===== config.mk =====
export PLATFORM = ihp-sg13g2
export DESIGN_NAME = hpu_csr
export DESIGN_NICKNAME = d
export VERILOG_FILES = /design/src/rtl/hpu_pkg.sv /design/src/rtl/hpu_axil_fsm.sv /design/src/rtl/hpu_csr.sv
export SDC_FILE = /design/constraint.sdc
export NUM_CORES = 1
export LEC_CHECK = 0
export ABC_AREA = 1
export BUFFER_PORTS_ARGS = -buffer_cell sg13g2_buf_2
export CORE_MARGIN = 20
export CORE_UTILIZATION = 50
export CTS_BUF_LIST = sg13g2_buf_4 sg13g2_buf_8
export CTS_CLUSTER_DIAMETER = 30
export CTS_CLUSTER_SIZE = 8
export DETAILED_ROUTE_END_ITERATION = 8
export PLACE_DENSITY = 0.75
export SKIP_CTS_REPAIR_TIMING = 1
export SLEW_MARGIN = 20
export SYNTH_ARGS = -nofsm -noshare
export SYNTH_HDL_FRONTEND = slang
export SYNTH_HIERARCHICAL = 1
export SYNTH_SLANG_ARGS = --single-unit

===== constraint.sdc =====
create_clock -name S_AXI_ACLK -period 2 [get_ports S_AXI_ACLK]
set_input_delay 0.4 -clock S_AXI_ACLK [delete_from_list [all_inputs] [get_ports S_AXI_ACLK]]
set_output_delay 0.4 -clock S_AXI_ACLK [all_outputs]
set_load 0.02 [all_outputs]

===== src/rtl/hpu_pkg.sv =====
// Shared constants for the HPU control/status block: register offsets,
// AXI-Lite handshake state encoding and the reset defaults of the job registers.
package hpu_pkg;

  localparam int unsigned REG_CTRL    = 32'h00;
  localparam int unsigned REG_STATUS  = 32'h04;
  localparam int unsigned REG_NGRAM   = 32'h08;
  localparam int unsigned REG_ITER    = 32'h0C;
  localparam int unsigned REG_CONTROL = 32'h10;
  localparam int unsigned REG_ITEM    = 32'h14;
  localparam int unsigned REG_IRQ_EN  = 32'h18;

  localparam int unsigned NGRAM_RST = 2;
  localparam int unsigned ITER_RST  = 7;
  localparam int unsigned ITEM_RST  = 99;

  typedef enum logic [2:0] {
    ST_INI,
    ST_AW,
    ST_W,
    ST_AWW,
    ST_AR1,
    ST_AR2
  } axil_state_e;

  function automatic logic [31:0] apply_strb(input logic [31:0] old_v,
                                             input logic [31:0] new_v,
                                             input logic [3:0]  strb);
    logic [31:0] r;
    r = old_v;
    for (int unsigned b = 0; b < 4; b++) begin
      if (strb[b]) r[8*b +: 8] = new_v[8*b +: 8];
    end
    return r;
  endfunction

endpackage


===== src/rtl/hpu_axil_fsm.sv =====
// AXI-Lite slave handshake FSM: captures write address/data and read address,
// emits a one-cycle write commit on AWW entry and a read-load strobe in AR1.
module hpu_axil_fsm
  import hpu_pkg::*;
(
  input  logic        clk,
  input  logic        rst_n,
  input  logic [31:0] awaddr,
  input  logic        awvalid,
  output logic        awready,
  input  logic [31:0] wdata,
  input  logic [3:0]  wstrb,
  input  logic        wvalid,
  output logic        wready,
  output logic        bvalid,
  input  logic        bready,
  input  logic [31:0] araddr,
  input  logic        arvalid,
  output logic        arready,
  output logic        rvalid,
  input  logic        rready,
  output logic        wr_en,
  output logic [31:0] wr_addr,
  output logic [31:0] wr_data,
  output logic [3:0]  wr_strb,
  output logic        rd_en,
  output logic [31:0] rd_addr
);

  axil_state_e state_q, state_d;
  logic [31:0] awaddr_q, awaddr_d;
  logic [31:0] wdata_q, wdata_d;
  logic [3:0]  wstrb_q, wstrb_d;
  logic [31:0] araddr_q, araddr_d;
  logic        aww_first_q, aww_first_d;

  always_comb begin
    state_d = state_q;
    unique case (state_q)
      ST_INI: begin
        if (awvalid && wvalid) state_d = ST_AWW;
        else if (awvalid)      state_d = ST_AW;
        else if (wvalid)       state_d = ST_W;
        else if (arvalid)      state_d = ST_AR1;
      end
      ST_AW:   if (wvalid)  state_d = ST_AWW;
      ST_W:    if (awvalid) state_d = ST_AWW;
      ST_AWW:  if (bready)  state_d = ST_INI;
      ST_AR1:  state_d = ST_AR2;
      ST_AR2:  if (rready)  state_d = ST_INI;
      default: state_d = ST_INI;
    endcase

    awready = (state_q == ST_INI) || (state_q == ST_W);
    wready  = (state_q == ST_INI) || (state_q == ST_AW);
    arready = (state_q == ST_INI);
    bvalid  = (state_q == ST_AWW);
    rvalid  = (state_q == ST_AR2);

    awaddr_d = (awvalid && awready) ? awaddr : awaddr_q;
    wdata_d  = (wvalid && wready)   ? wdata  : wdata_q;
    wstrb_d  = (wvalid && wready)   ? wstrb  : wstrb_q;
    araddr_d = (arvalid && arready) ? araddr : araddr_q;
    // Commit exactly once, even if BREADY is held off and AWW lasts several cycles.
    aww_first_d = (state_d == ST_AWW) && (state_q != ST_AWW);
  end

  always_ff @(posedge clk or negedge rst_n) begin
    if (!rst_n) begin
      state_q     <= ST_INI;
      awaddr_q    <= '0;
      wdata_q     <= '0;
      wstrb_q     <= '0;
      araddr_q    <= '0;
      aww_first_q <= 1'b0;
    end else begin
      state_q     <= state_d;
      awaddr_q    <= awaddr_d;
      wdata_q     <= wdata_d;
      wstrb_q     <= wstrb_d;
      araddr_q    <= araddr_d;
      aww_first_q <= aww_first_d;
    end
  end

  assign wr_en   = aww_first_q;
  assign wr_addr = awaddr_q;
  assign wr_data = wdata_q;
  assign wr_strb = wstrb_q;
  assign rd_en   = (state_q == ST_AR1);
  assign rd_addr = araddr_q;

endmodule


===== src/rtl/hpu_csr.sv =====
// HPU control/status registers behind AXI-Lite, plus the item-memory word counter.
// Optional interrupt output enabled by defining HPU_CSR_IRQ_EN.
module hpu_csr
  import hpu_pkg::*;
#(
  parameter int unsigned ADDR_W   = 12,
  parameter int unsigned NGRAM_W  = 20,
  parameter int unsigned ITEM_W   = 16,
  parameter int unsigned CORE_NUM = 1
) (
  input  logic               S_AXI_ACLK,
  input  logic               S_AXI_ARESETN,
  input  logic [31:0]        S_AXI_AWADDR,
  input  logic               S_AXI_AWVALID,
  output logic               S_AXI_AWREADY,
  input  logic [31:0]        S_AXI_WDATA,
  input  logic [3:0]         S_AXI_WSTRB,
  input  logic               S_AXI_WVALID,
  output logic               S_AXI_WREADY,
  output logic [1:0]         S_AXI_BRESP,
  output logic               S_AXI_BVALID,
  input  logic               S_AXI_BREADY,
  input  logic [31:0]        S_AXI_ARADDR,
  input  logic               S_AXI_ARVALID,
  output logic               S_AXI_ARREADY,
  output logic [31:0]        S_AXI_RDATA,
  output logic [1:0]         S_AXI_RRESP,
  output logic               S_AXI_RVALID,
  input  logic               S_AXI_RREADY,
  input  logic               mat_step,
  input  logic               done_pulse,
  output logic               run,
  output logic               matw,
  output logic               last,
  output logic [NGRAM_W-1:0] addr_j,
  output logic [NGRAM_W-1:0] addr_i,
  output logic [ITEM_W-1:0]  item_num,
`ifdef HPU_CSR_IRQ_EN
  output logic               irq,
`endif
  output logic [ITEM_W-1:0]  mat_a
);

  logic        wr_en, rd_en;
  logic [31:0] wr_addr, wr_data, rd_addr;
  logic [3:0]  wr_strb;

  hpu_axil_fsm u_fsm (
    .clk     (S_AXI_ACLK),
    .rst_n   (S_AXI_ARESETN),
    .awaddr  (S_AXI_AWADDR),
    .awvalid (S_AXI_AWVALID),
    .awready (S_AXI_AWREADY),
    .wdata   (S_AXI_WDATA),
    .wstrb   (S_AXI_WSTRB),
    .wvalid  (S_AXI_WVALID),
    .wready  (S_AXI_WREADY),
    .bvalid  (S_AXI_BVALID),
    .bready  (S_AXI_BREADY),
    .araddr  (S_AXI_ARADDR),
    .arvalid (S_AXI_ARVALID),
    .arready (S_AXI_ARREADY),
    .rvalid  (S_AXI_RVALID),
    .rready  (S_AXI_RREADY),
    .wr_en   (wr_en),
    .wr_addr (wr_addr),
    .wr_data (wr_data),
    .wr_strb (wr_strb),
    .rd_en   (rd_en),
    .rd_addr (rd_addr)
  );

  // Bits above the decoded window must be zero, so aliases read as unmapped.
  function automatic logic hit(input logic [31:0] a, input int unsigned off);
    return (a[31:ADDR_W] == '0) && (a[ADDR_W-1:0] == ADDR_W'(off));
  endfunction

  logic               run_q, run_d, matw_q, matw_d, last_q, last_d, done_q, done_d;
  logic [NGRAM_W-1:0] addr_j_q, addr_j_d, addr_i_q, addr_i_d;
  logic [ITEM_W-1:0]  item_num_q, item_num_d, mat_a_q, mat_a_d;
  logic [31:0]        control_q, control_d, rdata_q, rdata_d;
`ifdef HPU_CSR_IRQ_EN
  logic               irq_en_q, irq_en_d, irq_q, irq_d;
`endif

  always_comb begin
    run_d      = run_q;
    matw_d     = matw_q;
    last_d     = last_q;
    done_d     = done_q;
    addr_j_d   = addr_j_q;
    addr_i_d   = addr_i_q;
    item_num_d = item_num_q;
    control_d  = control_q;

    if (matw_q && mat_step && (mat_a_q == item_num_q)) matw_d = 1'b0;
    if (wr_en && hit(wr_addr, REG_CTRL) && wr_strb[0]) {last_d, run_d, matw_d} = wr_data[2:0];

    mat_a_d = matw_q ? (mat_step ? mat_a_q + ITEM_W'(1) : mat_a_q) : '0;

    if (wr_en && !run_q) begin
      if (hit(wr_addr, REG_NGRAM))
        addr_j_d = NGRAM_W'(apply_strb(32'(addr_j_q), wr_data, wr_strb));
      if (hit(wr_addr, REG_ITER))
        addr_i_d = NGRAM_W'(apply_strb(32'(addr_i_q), wr_data, wr_strb));
      if (hit(wr_addr, REG_ITEM))
        item_num_d = ITEM_W'(apply_strb(32'(item_num_q), wr_data, wr_strb));
    end
    if (wr_en && hit(wr_addr, REG_CONTROL))
      control_d = apply_strb(control_q, wr_data, wr_strb);

    if (wr_en && hit(wr_addr, REG_STATUS) && wr_strb[0] && wr_data[2]) done_d = 1'b0;
    if (done_pulse) done_d = 1'b1;

`ifdef HPU_CSR_IRQ_EN
    irq_en_d = irq_en_q;
    if (wr_en && hit(wr_addr, REG_IRQ_EN) && wr_strb[0]) irq_en_d = wr_data[0];
    irq_d = done_d & irq_en_d;
`endif

    rdata_d = rdata_q;
    if (rd_en) begin
      rdata_d = '0;
      if (hit(rd_addr, REG_CTRL))         rdata_d[2:0] = {last_q, run_q, matw_q};
      else if (hit(rd_addr, REG_STATUS))  rdata_d = {16'h0, 8'(CORE_NUM), 5'h0, done_q, run_q, matw_q};
      else if (hit(rd_addr, REG_NGRAM))   rdata_d = 32'(addr_j_q);
      else if (hit(rd_addr, REG_ITER))    rdata_d = 32'(addr_i_q);
      else if (hit(rd_addr, REG_CONTROL)) rdata_d = control_q;
      else if (hit(rd_addr, REG_ITEM))    rdata_d = 32'(item_num_q);
`ifdef HPU_CSR_IRQ_EN
      else if (hit(rd_addr, REG_IRQ_EN))  rdata_d[0] = irq_en_q;
`endif
    end
  end

  always_ff @(posedge S_AXI_ACLK or negedge S_AXI_ARESETN) begin
    if (!S_AXI_ARESETN) begin
      run_q      <= 1'b0;
      matw_q     <= 1'b0;
      last_q     <= 1'b0;
      done_q     <= 1'b0;
      addr_j_q   <= NGRAM_W'(NGRAM_RST);
      addr_i_q   <= NGRAM_W'(ITER_RST);
      item_num_q <= ITEM_W'(ITEM_RST);
      mat_a_q    <= '0;
      control_q  <= '0;
      rdata_q    <= '0;
`ifdef HPU_CSR_IRQ_EN
      irq_en_q   <= 1'b0;
      irq_q      <= 1'b0;
`endif
    end else begin
      run_q      <= run_d;
      matw_q     <= matw_d;
      last_q     <= last_d;
      done_q     <= done_d;
      addr_j_q   <= addr_j_d;
      addr_i_q   <= addr_i_d;
      item_num_q <= item_num_d;
      mat_a_q    <= mat_a_d;
      control_q  <= control_d;
      rdata_q    <= rdata_d;
`ifdef HPU_CSR_IRQ_EN
      irq_en_q   <= irq_en_d;
      irq_q      <= irq_d;
`endif
    end
  end

  assign S_AXI_BRESP = 2'b00;
  assign S_AXI_RRESP = 2'b00;
  assign S_AXI_RDATA = rdata_q;
  assign run         = run_q;
  assign matw        = matw_q;
  assign last        = last_q;
  assign addr_j      = addr_j_q;
  assign addr_i      = addr_i_q;
  assign item_num    = item_num_q;
  assign mat_a       = mat_a_q;
`ifdef HPU_CSR_IRQ_EN
  assign irq         = irq_q;
`endif

endmodule


# --- Word level (Yosys, flattened, before mapping) ---
# Cells that the tools add are included.
# Widths: inputs -> output; s select.
word_totals:
  ff_bits: 244
  latch_bits: 0
  ramBits: 0
  romBits: 0
  inputBits: 109
  output_inout_bits: 116
  wordCells: 114
  memories: 0
classes:
  add_sub_neg: 1
  mul: 0
  n_div: 0
  n_lt_le_gt_ge: 0
  eq_ne: 19
  shift: 0
  n_mux: 22
  bitwise_logic: 0
  reduce_logical: 48
ops:
  columns: ["cell", "n"]
  rows:
  - ["$mux 32", 4]
  - ["$eq 12x4->1 const B", 4]
  - ["$eq 12x5->1 const B", 4]
  - ["$mux 16", 3]
  - ["$logic_not 20->1", 2]
  - ["$mux 29", 1]
  - ["$mux 3", 9]
  - ["$logic_and 1x1->1", 26]
  - ["$eq 12x3->1 const B", 2]
  - ["$logic_not 12->1", 2]
  - ["$reduce_and 3->1", 8]
  - ["$pmux 3 s6", 1]
  - ["$add 16x1->16 const B", 1]
  - ["$eq 16x16->1", 1]
  - ["$eq 3x2->1 const B", 3]
  - ["$reduce_and 2->1", 4]
  - ["$eq 3x3->1 const B", 2]
  - ["$mux 1", 4]
  - ["$reduce_bool 2->1", 2]
  - ["$eq 3x1->1 const B", 1]
  - ["$logic_not 3->1", 1]
  - ["$ne 3x2->1 const B", 1]
  - ["$logic_or 1x1->1", 2]
  - ["$ne 2x2->1 const B", 1]
  - ["$logic_not 1->1", 1]

# --- Longest topological paths before layout ---
# Gate-level depths: netlist of run 1.
logic_depth:
  word_depth: 8
  mapped_depth: 12
  depth_no_buf: 11

# --- Cells and area by module ---
# Netlist of run 1, hierarchy kept.
modules_own_cells:
  columns: ["mod", "n_inst", "cells_each", "area_per_inst_um2", "seq_area_each_um2"]
  rows:
  - ["hpu_csr", 1, 761, 11883.6, 6858.4]
  - ["hpu_axil_fsm", 1, 456, 7921.7, 5094.8]

# --- Worst setup path after synthesis of run 1 ---
# No wires, ideal clock.
synth_path:
  path_kind: "input to register"
  start: "input port mat_step"
  end: "register mat_a_q[15], in the netlist mat_a[15]"
  setup_time_ns: 0.119
  t_arrival_ns: 1.406
  required_time_ns: 1.881
  setup_slack_ns: 0.475
  stages: 9
  path_buffers: 0
  cell_sequence: "nand2_1 inv_1 nand4_1 nor3_2 nand4_1 nor3_2 nand3_1 nand2_1 nor2b_2"
synth_via:
  elab_chain_cells: 1
synth_rtl:
  columns: ["element", "line_no", "rtl"]
  rows:
  - ["start, declared", "hpu_csr.sv:30", "input logic mat_step,"]
  - ["$ne 2x2->1 (no source line)", null, null]
  - ["end signal, assigned", "hpu_csr.sv:160", "mat_a_q <= mat_a_d;"]
  - ["end, declared", "hpu_csr.sv:80", "logic [ITEM_W-1:0] item_num_q, item_num_d, mat_a_q, mat_a_d;"]
# Every way passes these cells.
# A chain may end at the register's enable or synchronous reset.

# --- Final worst setup path of run 1 ---
layout_path:
  start: "register u_fsm.araddr_q[15], in the netlist u_fsm/rd_addr[15]"
  end: "register rdata_q[11], in the netlist S_AXI_RDATA[11]"
layout_via:
  elab_chain_cells: 8
  word_cells_on_any_way: 13
  cone_classes: "mux: 6; reduce/logical: 7"
layout_rtl:
  columns: ["element", "line_no", "rtl"]
  rows:
  - ["start, declared", "hpu_axil_fsm.sv:34", "logic [31:0] araddr_q, araddr_d;"]
  - ["start signal, assigned", "hpu_axil_fsm.sv:81", "araddr_q <= araddr_d;"]
  - ["$logic_not 20->1 *", "hpu_csr.sv:75", "return (a[31:ADDR_W] == '0) && (a[ADDR_W-1:0] == ADDR_W'(off));"]
  - ["$logic_and 1x1->1", "hpu_csr.sv:75", null]
  - ["$mux 16", "hpu_csr.sv:129", "else if (hit(rd_addr, REG_ITEM)) rdata_d = 32'(item_num_q);"]
  - ["$mux 32", "hpu_csr.sv:128", "else if (hit(rd_addr, REG_CONTROL)) rdata_d = control_q;"]
  - ["$mux 32", "hpu_csr.sv:127", "else if (hit(rd_addr, REG_ITER)) rdata_d = 32'(addr_i_q);"]
  - ["$mux 32", "hpu_csr.sv:126", "else if (hit(rd_addr, REG_NGRAM)) rdata_d = 32'(addr_j_q);"]
  - ["$mux 32", "hpu_csr.sv:125", "else if (hit(rd_addr, REG_STATUS)) rdata_d = {16'h0, 8'(CORE_NUM), 5'h0, done_q, run_q, matw_q};"]
  - ["$mux 29 *", "hpu_csr.sv:124", "if (hit(rd_addr, REG_CTRL)) rdata_d[2:0] = {last_q, run_q, matw_q};"]
  - ["end signal, assigned", "hpu_csr.sv:162", "rdata_q <= rdata_d;"]
  - ["end, declared", "hpu_csr.sv:81", "logic [31:0] control_q, control_d, rdata_q, rdata_d;"]
# Every way passes the cells marked *; elsewhere a longest branch is shown, timed or not.

==> summary.md, run 1 <==
| Metric | Value |
|---|---|
| Worst-path clk slew | 0.03 ns |
| Buffers on Ports | 220 |
| Total Wirelength | 42600 um |
| Biggest cell delay along the critical path | 0.25 ns |
| Synthesized cell area | 0.0198 sq mm |
| Ports | 225 |
| Initial core utilization | 51.7% |
| Final worst path period share | 87.4% |
| F_max | 0.572 GHz |
| Crit. End Element | flip-flop |
| Min cycle time layout | 1.75 ns |
| Routability Congestion | 0.575 |
| Vias per cell | 5.68 |
| Final setup viols | 0 |
| Post-synthesis register bit count | 244 |
| DRC errors left | 0 |
| Failing checks | fanout limit |
| Post-synthesis cell type count | 32 |
| Die area | 0.0571 sq mm |
| CTS Sinks | 244 |
| NumNets Final | 1698 |
| DRT iter0 DRCs | 538 |
| Largest net degree at the start of global routing | 17 |
| CTS tree | built |
| Leak | 1020 nW |
| Hold_ws | 0.253 ns |
| Setup tns final | 0 ns |
| Final Skew | 0.00871 ns |
| Die width | 239 um |
| Row count | 51 |
| DR vias | 9258 |
| MaxCap Viol Count | 0 |
| YS warnings | 4 |
| Vias in the first global route | 9632 |
| Synth Area per Inst | 16.3 sq um |
| Commonest non-fill, non-tap cell in the layout | nand2_1 |
| Setup CP Type | reg -> reg |
| Diode count | 0 |
| VDD IR-drop max | 13.0 mV |
| Num CTS Buffers | 80 |
| Final hold violation count | 0 |
| Post-route ant nets | 0 |
| PD cells | 656 mW/mm^2 |
| Run status | finished, violations left |
| First-pass GRT wire length | 66000 um |
| CP delay by family, top | simple AND/OR/NAND/NOR gates |
| Final core utilization | 64.1% |
| Commonest non-fill, non-tap cells in the layout | nand2_1, dfrbpq_1, buf_2 |
| H-tree level count | 4 |
| Final Power | 0.0161 W |
| Mapped Cells | 1217 |
| Post-synthesis sequential area ratio | 60.4% |
| Critical Path RT | 2.20 ns |
| Layout cell share with drive strength beyond 1 | 21.3% |
| Max-fanout violation count | 1 |
| Total grt overflow | 0 |
| Slew headroom | 87.6% |
| Worst-path cell chain | nor4_1 -> nand2_1 -> nor3_1 -> nand3_1 -> inv_1 -> buf_1 -> a22oi_1 -> nor2b_1 -> nor2_1 |
| Core ar. | 0.0383 sq mm |
| Area Overhead vs Synth | 24.0% |
| Startpoint types | flip-flop |
| Slew Viols, Final | 0 |
| CP max stage cell | nor3_1 |
| Worst hold path class | in -> reg |
| Initial antenna violation count | 0 |
| Crit Path Max Fanout | 8 |
| Total Routing Usage GR | 9.82% |
| Root Buffer | buf_8 |
| Multi-input logic area | 0.00630 sq mm |
| Max clock buf depth | 3 |
| DR WL/cell | 26.1 um |
| Storage element area | 0.0120 sq mm |
| RSZ-0062 raised after global routing | no |
| Die H | 239 um |
| Worst slew pin tran | 0.312 ns |
| Fill count | 1921 |
| DP Wirelength | 33900 um |
| Data arrival, critical path | 1.94 ns |
| Worst-Skew Late Latency | 0.32 ns |
| DR pass1 iterations | 5 |
| Tapcells | 0 |
| Buf/Inv on CP | 2 |
## state kept, by name, indices dropped and copies added (netlist names)
name and flops:
S_AXI_RDATA 32, addr_i 20, addr_j 20, control_q 32
done_q 1, item_num 16, last 1, mat_a 16
matw 1, run 1, u_fsm/rd_addr 32, u_fsm/state_q 3
u_fsm/wr_addr 32, u_fsm/wr_data 32, u_fsm/wr_en 1, u_fsm/wr_strb 4
## area by class of cell
type	count	area share [%]
Multi-Input combinational cell	745	25.6
Tie cell	4	0.118
Sequential cell	244	48.7
Timing Repair Buffer	353	12.2
Clock buffer	93	8.93
Clock inverter	31	0.864
Inverter	161	3.57
## path summary, 6_finish.rpt
| path | from | endpoint | slack [ns] | cells past startpoint |
|---|---|---|---|---|
| max | u_fsm/rd_addr[15] | S_AXI_RDATA[11] | 0.25 | 9 |
| min | S_AXI_AWADDR[19] | u_fsm/wr_addr[19] | 0.25 | 3 |
| max reg2reg | u_fsm/rd_addr[15] | S_AXI_RDATA[11] | 0.25 | 9 |
| min reg2reg | u_fsm/wr_data[27] | u_fsm/wr_data[27] | 0.29 | 2 |
| max in group asynchronous | S_AXI_ARESETN | S_AXI_RDATA[10] | 1.02 | 4 |
| min in group asynchronous | S_AXI_ARESETN | S_AXI_RDATA[26] | 0.47 | 2 |
## where the power goes
part	internal, W	switching [W]
Sequential	0.00830	0.000495
Clock	0.00347	0.00166
Combinational	0.000827	0.00136
## per-layer routing
metal	global-route usage [%]	vias up	part of all wire [%]	wire length, um
Metal4	0.0756	0	1.8	757
Metal5	0	-	0	0
Metal1	-	4908	-	-
Metal2	24.0	4206	53	22400
Metal3	16.1	144	46	19500
## logic make-up (layout without fill, tap and decap cells)
kind of cell              Yosys count  in the layout  share of synthesized area (%)
DFF                               244            244                           60.4
and+or+nand+nor                   502            502                           20.3
other                               1              4                         0.0366
xor gates and xnor gates            5              5                          0.366
AOI/OAI and AO/OA                 238            238                           11.2
buffers and inverters             227            638                           7.81
## tightest hold or removal path, cell delays in order
cell and delay, ns:
buf_2 0.06, inv_1 0.03, o21ai_1 0.05
## metrics by stage
stage | setup slack [ns] | instances | area (sq um)
after floorplan | 0.475 | 1220 | 19800
after detailed placement | 0.189 | 1507 | 22200
after CTS | 0.254 | 1631 | 24600
after global placement | 0.263 | 1507 | 22200
final | 0.252 | 1631 | 24600
after global routing | 0.0750 | 1631 | 24600
## cell usage after synthesis
cell / count / share of area [%]
a22oi_1: 20 / 1.1
nor2_1: 55 / 2.0
nor4_2: 1 / 0.11
nand4_1: 10 / 0.55
nor4_1: 12 / 0.66
a21o_1: 4 / 0.26
buf_1: 40 / 1.5
nor2b_1: 18 / 0.82
nand2_2: 1 / 0.055
xor2_1: 4 / 0.29
nor2_2: 1 / 0.055
nor3_2: 3 / 0.25
o21ai_1: 188 / 8.6
tielo: 1 / 0.037
and4_1: 2 / 0.15
nand2b_1: 6 / 0.27
nor3_1: 26 / 1.2
a21oi_1: 26 / 1.2
or3_1: 1 / 0.064
buf_4: 18 / 1.3
nand3_1: 54 / 2.5
and2_1: 6 / 0.27
inv_1: 160 / 4.4
nand2_1: 300 / 11
or2_1: 2 / 0.092
nor2b_2: 2 / 0.13
buf_2: 5 / 0.23
and3_1: 2 / 0.13
dfrbpq_1: 244 / 60
buf_8: 3 / 0.36
inv_2: 1 / 0.037
xnor2_1: 1 / 0.073
Note: power is estimated with default switching activity, not from simulation.
==> inputs of run 2 (changes only) <==
Settings changed: ABC_AREA 1 to default, CAP_MARGIN from default to 40.
==> summary.md, run 2 <==
| Metric | Value |
|---|---|
| Core ar. | 0.0378 sq mm |
| Hold Path End | u_fsm/state_q[1] |
| Count leader, synth | dfrbpq_1 |
| Die area | 0.0558 sq mm |
| Area leader, netlist | dfrbpq_1 |
| Total Wirelength | 40400 um |
| CTS tree | built |
| Total grt overflow | 0 |
| YS warnings | 4 |
| Setup CP Type | reg -> reg |
| Leak | 1060 nW |
| NumNets Final | 1280 |
| Diode count | 0 |
| Startpoint types | flip-flop |
| Fill count | 1772 |
| Initial core utilization | 51.0% |
| DR pass1 iterations | 4 |
| Setup tns final | 0 ns |
| Top Metal Used | Metal4 |
| H-tree level count | 4 |
| Final core utilization | 63.2% |
| WHS Path Cells | 2 |
| Largest net degree at the start of global routing | 17 |
| Reg2Reg Setup Slack | 0.17 ns |
| Worst hold path class | in -> reg |
| R2r startpoint | u_fsm/state_q[2] |
| Post-synthesis sequential area ratio | 62.0% |
| Failing checks | fanout limit |
| Biggest cell delay along the critical path | 0.27 ns |
| DR WL/cell | 33.3 um |
| Min cycle time layout | 1.83 ns |
| Max clock buf depth | 3 |
| Crit Path Max Fanout | 8 |
| Post-synthesis register bit count | 244 |
| Slew Viols, Final | 0 |
| Worst slew pin tran | 0.408 ns |
| Root Buffer | buf_8 |
| Run status | finished, violations left |
| DR vias | 7287 |
| Crit. End Element | flip-flop |
| Row count | 51 |
| Final setup viols | 0 |
| VDD IR-drop max | 6.48 mV |
| First-pass GRT wire length | 59700 um |
| Area contributors post-synth | dfrbpq_1, mux2_1, a22oi_1 |
| Worst-path cell chain | nor2b_2 -> nor2b_2 -> nand2b_1 -> nor4_1 -> nand4_1 -> nor2_1 -> buf_1 -> a21o_1 |
| Metal4 Routed Length | 634 um |
| Final Skew | 0.00973 ns |
| CP max stage cell | nor2_1 |
| Vias per cell | 6.01 |
| CTS Sinks | 244 |
| Slew headroom | 83.7% |
| Critical R2R Capture | S_AXI_RDATA[25] |
| Post-synth top flop | dfrbpq_1 |
| Worst-path clk slew | 0.03 ns |
| DP Wirelength | 31700 um |
| Synth Area per Inst | 23.8 sq um |
| MaxCap Viol Count | 0 |
| Vias in the first global route | 7916 |
| Commonest non-fill, non-tap cell in the layout | dfrbpq_1 |
| Final hold violation count | 0 |
| Ports | 225 |
| Hold path start | S_AXI_BREADY |
| Die H | 236 um |
| Worst-Skew Late Latency | 0.32 ns |
| F_max | 0.546 GHz |
| Commonest non-fill, non-tap cells in the layout | dfrbpq_1, buf_2, mux2_1 |
| Max-fanout violation count | 1 |
| RSZ-0062 raised after global routing | no |
| Layout cell share with drive strength beyond 1 | 29.3% |
| R2r worst-path depth | 8 |
| Post-synthesis cell type count | 33 |
| Tapcells | 0 |
| Most frequent cells after synthesis | dfrbpq_1, mux2_1, a22oi_1 |
| Buffers on Ports | 220 |
| Total Routing Usage GR | 9.50% |
| Yosys top cell area share | 62.0% |
| Routability Congestion | 0.559 |
| Most used cell, CP | nor2b_2 |
| Synthesized cell area | 0.0193 sq mm |
| Die width | 236 um |
| DRC errors left | 0 |
| Final worst path period share | 91.6% |
| DRT iter0 DRCs | 357 |
| Num CTS Buffers | 79 |
| Initial antenna violation count | 0 |
| Metal2 Wirelength | 21000 um |
| PD cells | 639 mW/mm^2 |
| Area Overhead vs Synth | 23.9% |
| Metal3 Wirelength | 18700 um |
| Data arrival, critical path | 2.03 ns |
| Post-route ant nets | 0 |
| Critical Path RT | 2.20 ns |
| Mapped Cells | 811 |
-- run 2: cell families after synthesis --
kind of cell    after synthesis  share of synthesized area (%)
other cells                   1                         0.0377
flops                       244                           62.0
simple gates                175                           8.88
compound gates               95                           5.13
buf+inv                      74                           3.59
mux                         190                           17.9
xor+xnor                     32                           2.41
-- run 2: area by class of cell --
class | count | area (sq um) | area share, %
inverters | 23 | 125 | 0.524
flip-flops and latches | 244 | 12000 | 50.1
repair buffers | 327 | 2800 | 11.7
clock inverters | 33 | 243 | 1.02
multi-input cells | 492 | 6630 | 27.8
tie cells | 4 | 29.0 | 0.122
clock buffers | 89 | 2100 | 8.79
-- run 2: worst max path at each step --
stage	startpoint	endpoint	slack, ns	cells after the start
2_1_floorplan	u_fsm/state_q[2]	S_AXI_RDATA[21]	0.55	10
3_3_place_gp	u_fsm/state_q[2]	S_AXI_RDATA[27]	0.16	8
3_5_place_dp	u_fsm/state_q[2]	S_AXI_RDATA[25]	0.09	8
4_1_cts	u_fsm/state_q[2]	S_AXI_RDATA[25]	0.09	8
5_1_grt	u_fsm/state_q[2]	S_AXI_RDATA[25]	0.02	8
6_report	u_fsm/state_q[2]	S_AXI_RDATA[25]	0.17	8
-- run 2: power by group --
part / total (W) / internal, W / switching, W
sequential: 0.00859 / 0.00803 / 0.000558
clock: 0.00501 / 0.00334 / 0.00167
combinational: 0.00167 / 0.000944 / 0.000729
-- run 2: critical path, delay by kind of cell, from the launching register on --
kind | cells | cell delay (ns)
buffers and inverters | 1 | 0.24
flip-flops | 1 | 0.25
AND/OR/NAND/NOR | 6 | 1.05
AO/OA/AOI/OAI | 1 | 0.16
-- run 2: metal layers --
layer / vias to the layer above / GRT usage, %
Metal4: 0 / 0.0708
Metal2: 3335 / 23.0
Metal5: - / 0
Metal3: 110 / 15.6
Metal1: 3842 / -
-- run 2: stage by stage --
stage                     power [W]  area [sq um]  std cells  setup slack, ns  hold WS [ns]
after global placement       0.0103         21500       1089            0.162         0.281
after global routing         0.0158         23900       1212           0.0199         0.196
after CTS                    0.0153         23900       1212           0.0931         0.201
after detailed placement     0.0103         21500       1090           0.0904         0.282
after floorplan             0.00971         19300        814            0.553         0.291
final                        0.0153         23900       1212            0.168         0.226
==> inputs of run 3 (changes only) <==
Settings changed: MAX_ROUTING_LAYER from default to Metal4.
==> summary.md, run 3 (same netlist as run 2, synthesis figures left out) <==
| Metric | Value |
|---|---|
| Worst hold path class | in -> reg |
| DR pass1 iterations | 4 |
| Total Routing Usage GR | 13.1% |
| Commonest non-fill, non-tap cell in the layout | dfrbpq_1 |
| Failing checks | fanout limit |
| Startpoint types | flip-flop |
| Critical R2R Capture | S_AXI_RDATA[13] |
| DR WL/cell | 33.4 um |
| Total Wirelength | 40500 um |
| Min cycle time layout | 1.81 ns |
| Data arrival, critical path | 1.99 ns |
| Commonest non-fill, non-tap cells in the layout | dfrbpq_1, buf_2, mux2_1 |
| Row count | 51 |
| Initial antenna violation count | 0 |
| Setup CP Type | reg -> reg |
| Slew headroom | 84.1% |
| Setup tns final | 0 ns |
| Sw Ratio | 19.3% |
| Ports | 225 |
| F_max | 0.552 GHz |
| Num CTS Buffers | 79 |
| Area Overhead vs Synth | 23.9% |
| Buffers on Ports | 220 |
| Die width | 236 um |
| Hold_ws | 0.228 ns |
| Crit Path Max Fanout | 8 |
| VDD IR-drop max | 6.45 mV |
| PD cells | 639 mW/mm^2 |
| DRC errors left | 0 |
| Worst-Skew Late Latency | 0.32 ns |
| Critical path depth | 9 |
| H-tree level count | 4 |
| Final Skew | 0.0107 ns |
| DP Wirelength | 31700 um |
| DR vias | 7305 |
| Part of the power in registers | 56.3% |
| Total net switching power | 0.00294 W |
| Vias per cell | 6.03 |
| Worst-path cell chain | nor2b_2 -> nor2b_2 -> nand2b_1 -> nor4_1 -> nand4_1 -> buf_2 -> buf_1 -> buf_1 -> o21ai_1 |
| Crit. End Element | flip-flop |
| Routability Congestion | 0.701 |
| Max-fanout violation count | 1 |
| Max clock buf depth | 3 |
| R2r startpoint | u_fsm/state_q[2] |
| R2r worst-path depth | 9 |
| Cell internal pwr | 0.0123 W |
| Reg2Reg Setup Slack | 0.19 ns |
| Total grt overflow | 0 |
| Final worst path period share | 90.6% |
| Final hold violation count | 0 |
| Fill count | 1771 |
| Slew Viols, Final | 0 |
| Run status | finished, violations left |
| CTS Sinks | 244 |
| CP delay by family, top | simple AND/OR/NAND/NOR gates |
| First-pass GRT wire length | 59700 um |
| Final setup viols | 0 |
| Diode count | 0 |
| Leak | 1060 nW |
| CP Launch Point | u_fsm/state_q[2] |
| Tapcells | 0 |
| NumNets Final | 1280 |
| Critical Path RT | 2.18 ns |
| Die area | 0.0558 sq mm |
| DRT iter0 DRCs | 376 |
| Biggest cell delay along the critical path | 0.25 ns |
| Worst slew pin tran | 0.398 ns |
| Comb power frac | 11.0% |
| Largest net degree at the start of global routing | 17 |
| Layout cell share with drive strength beyond 1 | 29.4% |
| Worst-path clk slew | 0.03 ns |
| Vias in the first global route | 7952 |
| Root Buffer | buf_8 |
| Buf/Inv on CP | 3 |
| RSZ-0062 raised after global routing | no |
| Clock power frac | 32.7% |
| Die H | 236 um |
| Core ar. | 0.0378 sq mm |
| CTS tree | built |
| CP Capture Point | S_AXI_RDATA[13] |
| Post-route ant nets | 0 |
| MaxCap Viol Count | 0 |
| CP max stage cell | dfrbpq_1 |
| Initial core utilization | 51.0% |
## run 3: cell count changes in the layout (fill, tap and decap cells not counted)
cell,change
nor2_1,-1
nor2_2,+1
## run 3: cell type report
cell class | instances | area [sq um] | area share, %
sequential | 244 | 12000 | 50.1
multi-input combinational | 492 | 6630 | 27.8
timing repair buffer | 327 | 2800 | 11.7
clock buffer | 89 | 2100 | 8.79
clock inverter | 33 | 243 | 1.02
inverter | 23 | 125 | 0.524
tie | 4 | 29.0 | 0.122
## run 3: per-stage QoR
stage | total power [W] | worst slack [ns] | util (%) | cell area, sq um | instances
floorplan | 0.00971 | 0.553 | - | 19300 | 814
global placement | 0.0103 | 0.162 | 57.0 | 21500 | 1089
detailed placement | 0.0103 | 0.0904 | 57.0 | 21500 | 1090
CTS | 0.0153 | 0.0931 | 63.2 | 23900 | 1212
global route | 0.0158 | 0.0121 | 63.3 | 23900 | 1212
finish | 0.0153 | 0.188 | 63.3 | 23900 | 1212
## run 3: power groups by stage
stage          clock network [W]  registers, W  logic [W]
3_5_place_dp                   0       0.00866    0.00166
5_1_grt                  0.00525       0.00869    0.00183
2_1_floorplan                  0       0.00841    0.00131
6_report                 0.00499       0.00859    0.00167
4_1_cts                  0.00501       0.00860    0.00168
3_3_place_gp                   0       0.00863    0.00163
## run 3: worst min path at each step
| stage | from | end | depth (start not counted) |
|---|---|---|---|
| after floorplan | done_q | done_q | 1 |
| after global placement | S_AXI_RDATA[6] | S_AXI_RDATA[6] | 2 |
| after detailed placement | S_AXI_RDATA[11] | S_AXI_RDATA[11] | 2 |
| after CTS | S_AXI_BREADY | u_fsm/state_q[1] | 2 |
| after global routing | S_AXI_BREADY | u_fsm/state_q[1] | 2 |
| final | S_AXI_BREADY | u_fsm/state_q[1] | 2 |
## run 3: layer usage
metal   vias to the layer above  GRT usage (%)  wire [um]
Metal1                     3830              -          -
Metal5                        -              -          0
Metal4                        0         0.0708        747
Metal2                     3359           22.9      20900
Metal3                      116           15.7      18800
## run 3: worst register-to-register path, stage by stage (launching register included)
cell and delay, ns:
dfrbpq_1 0.25, nor2b_2 0.17, nor2b_2 0.16, nand2b_1 0.08, nor4_1 0.15, nand4_1 0.25, buf_2 0.18, buf_1 0.12
buf_1 0.16, o21ai_1 0.14
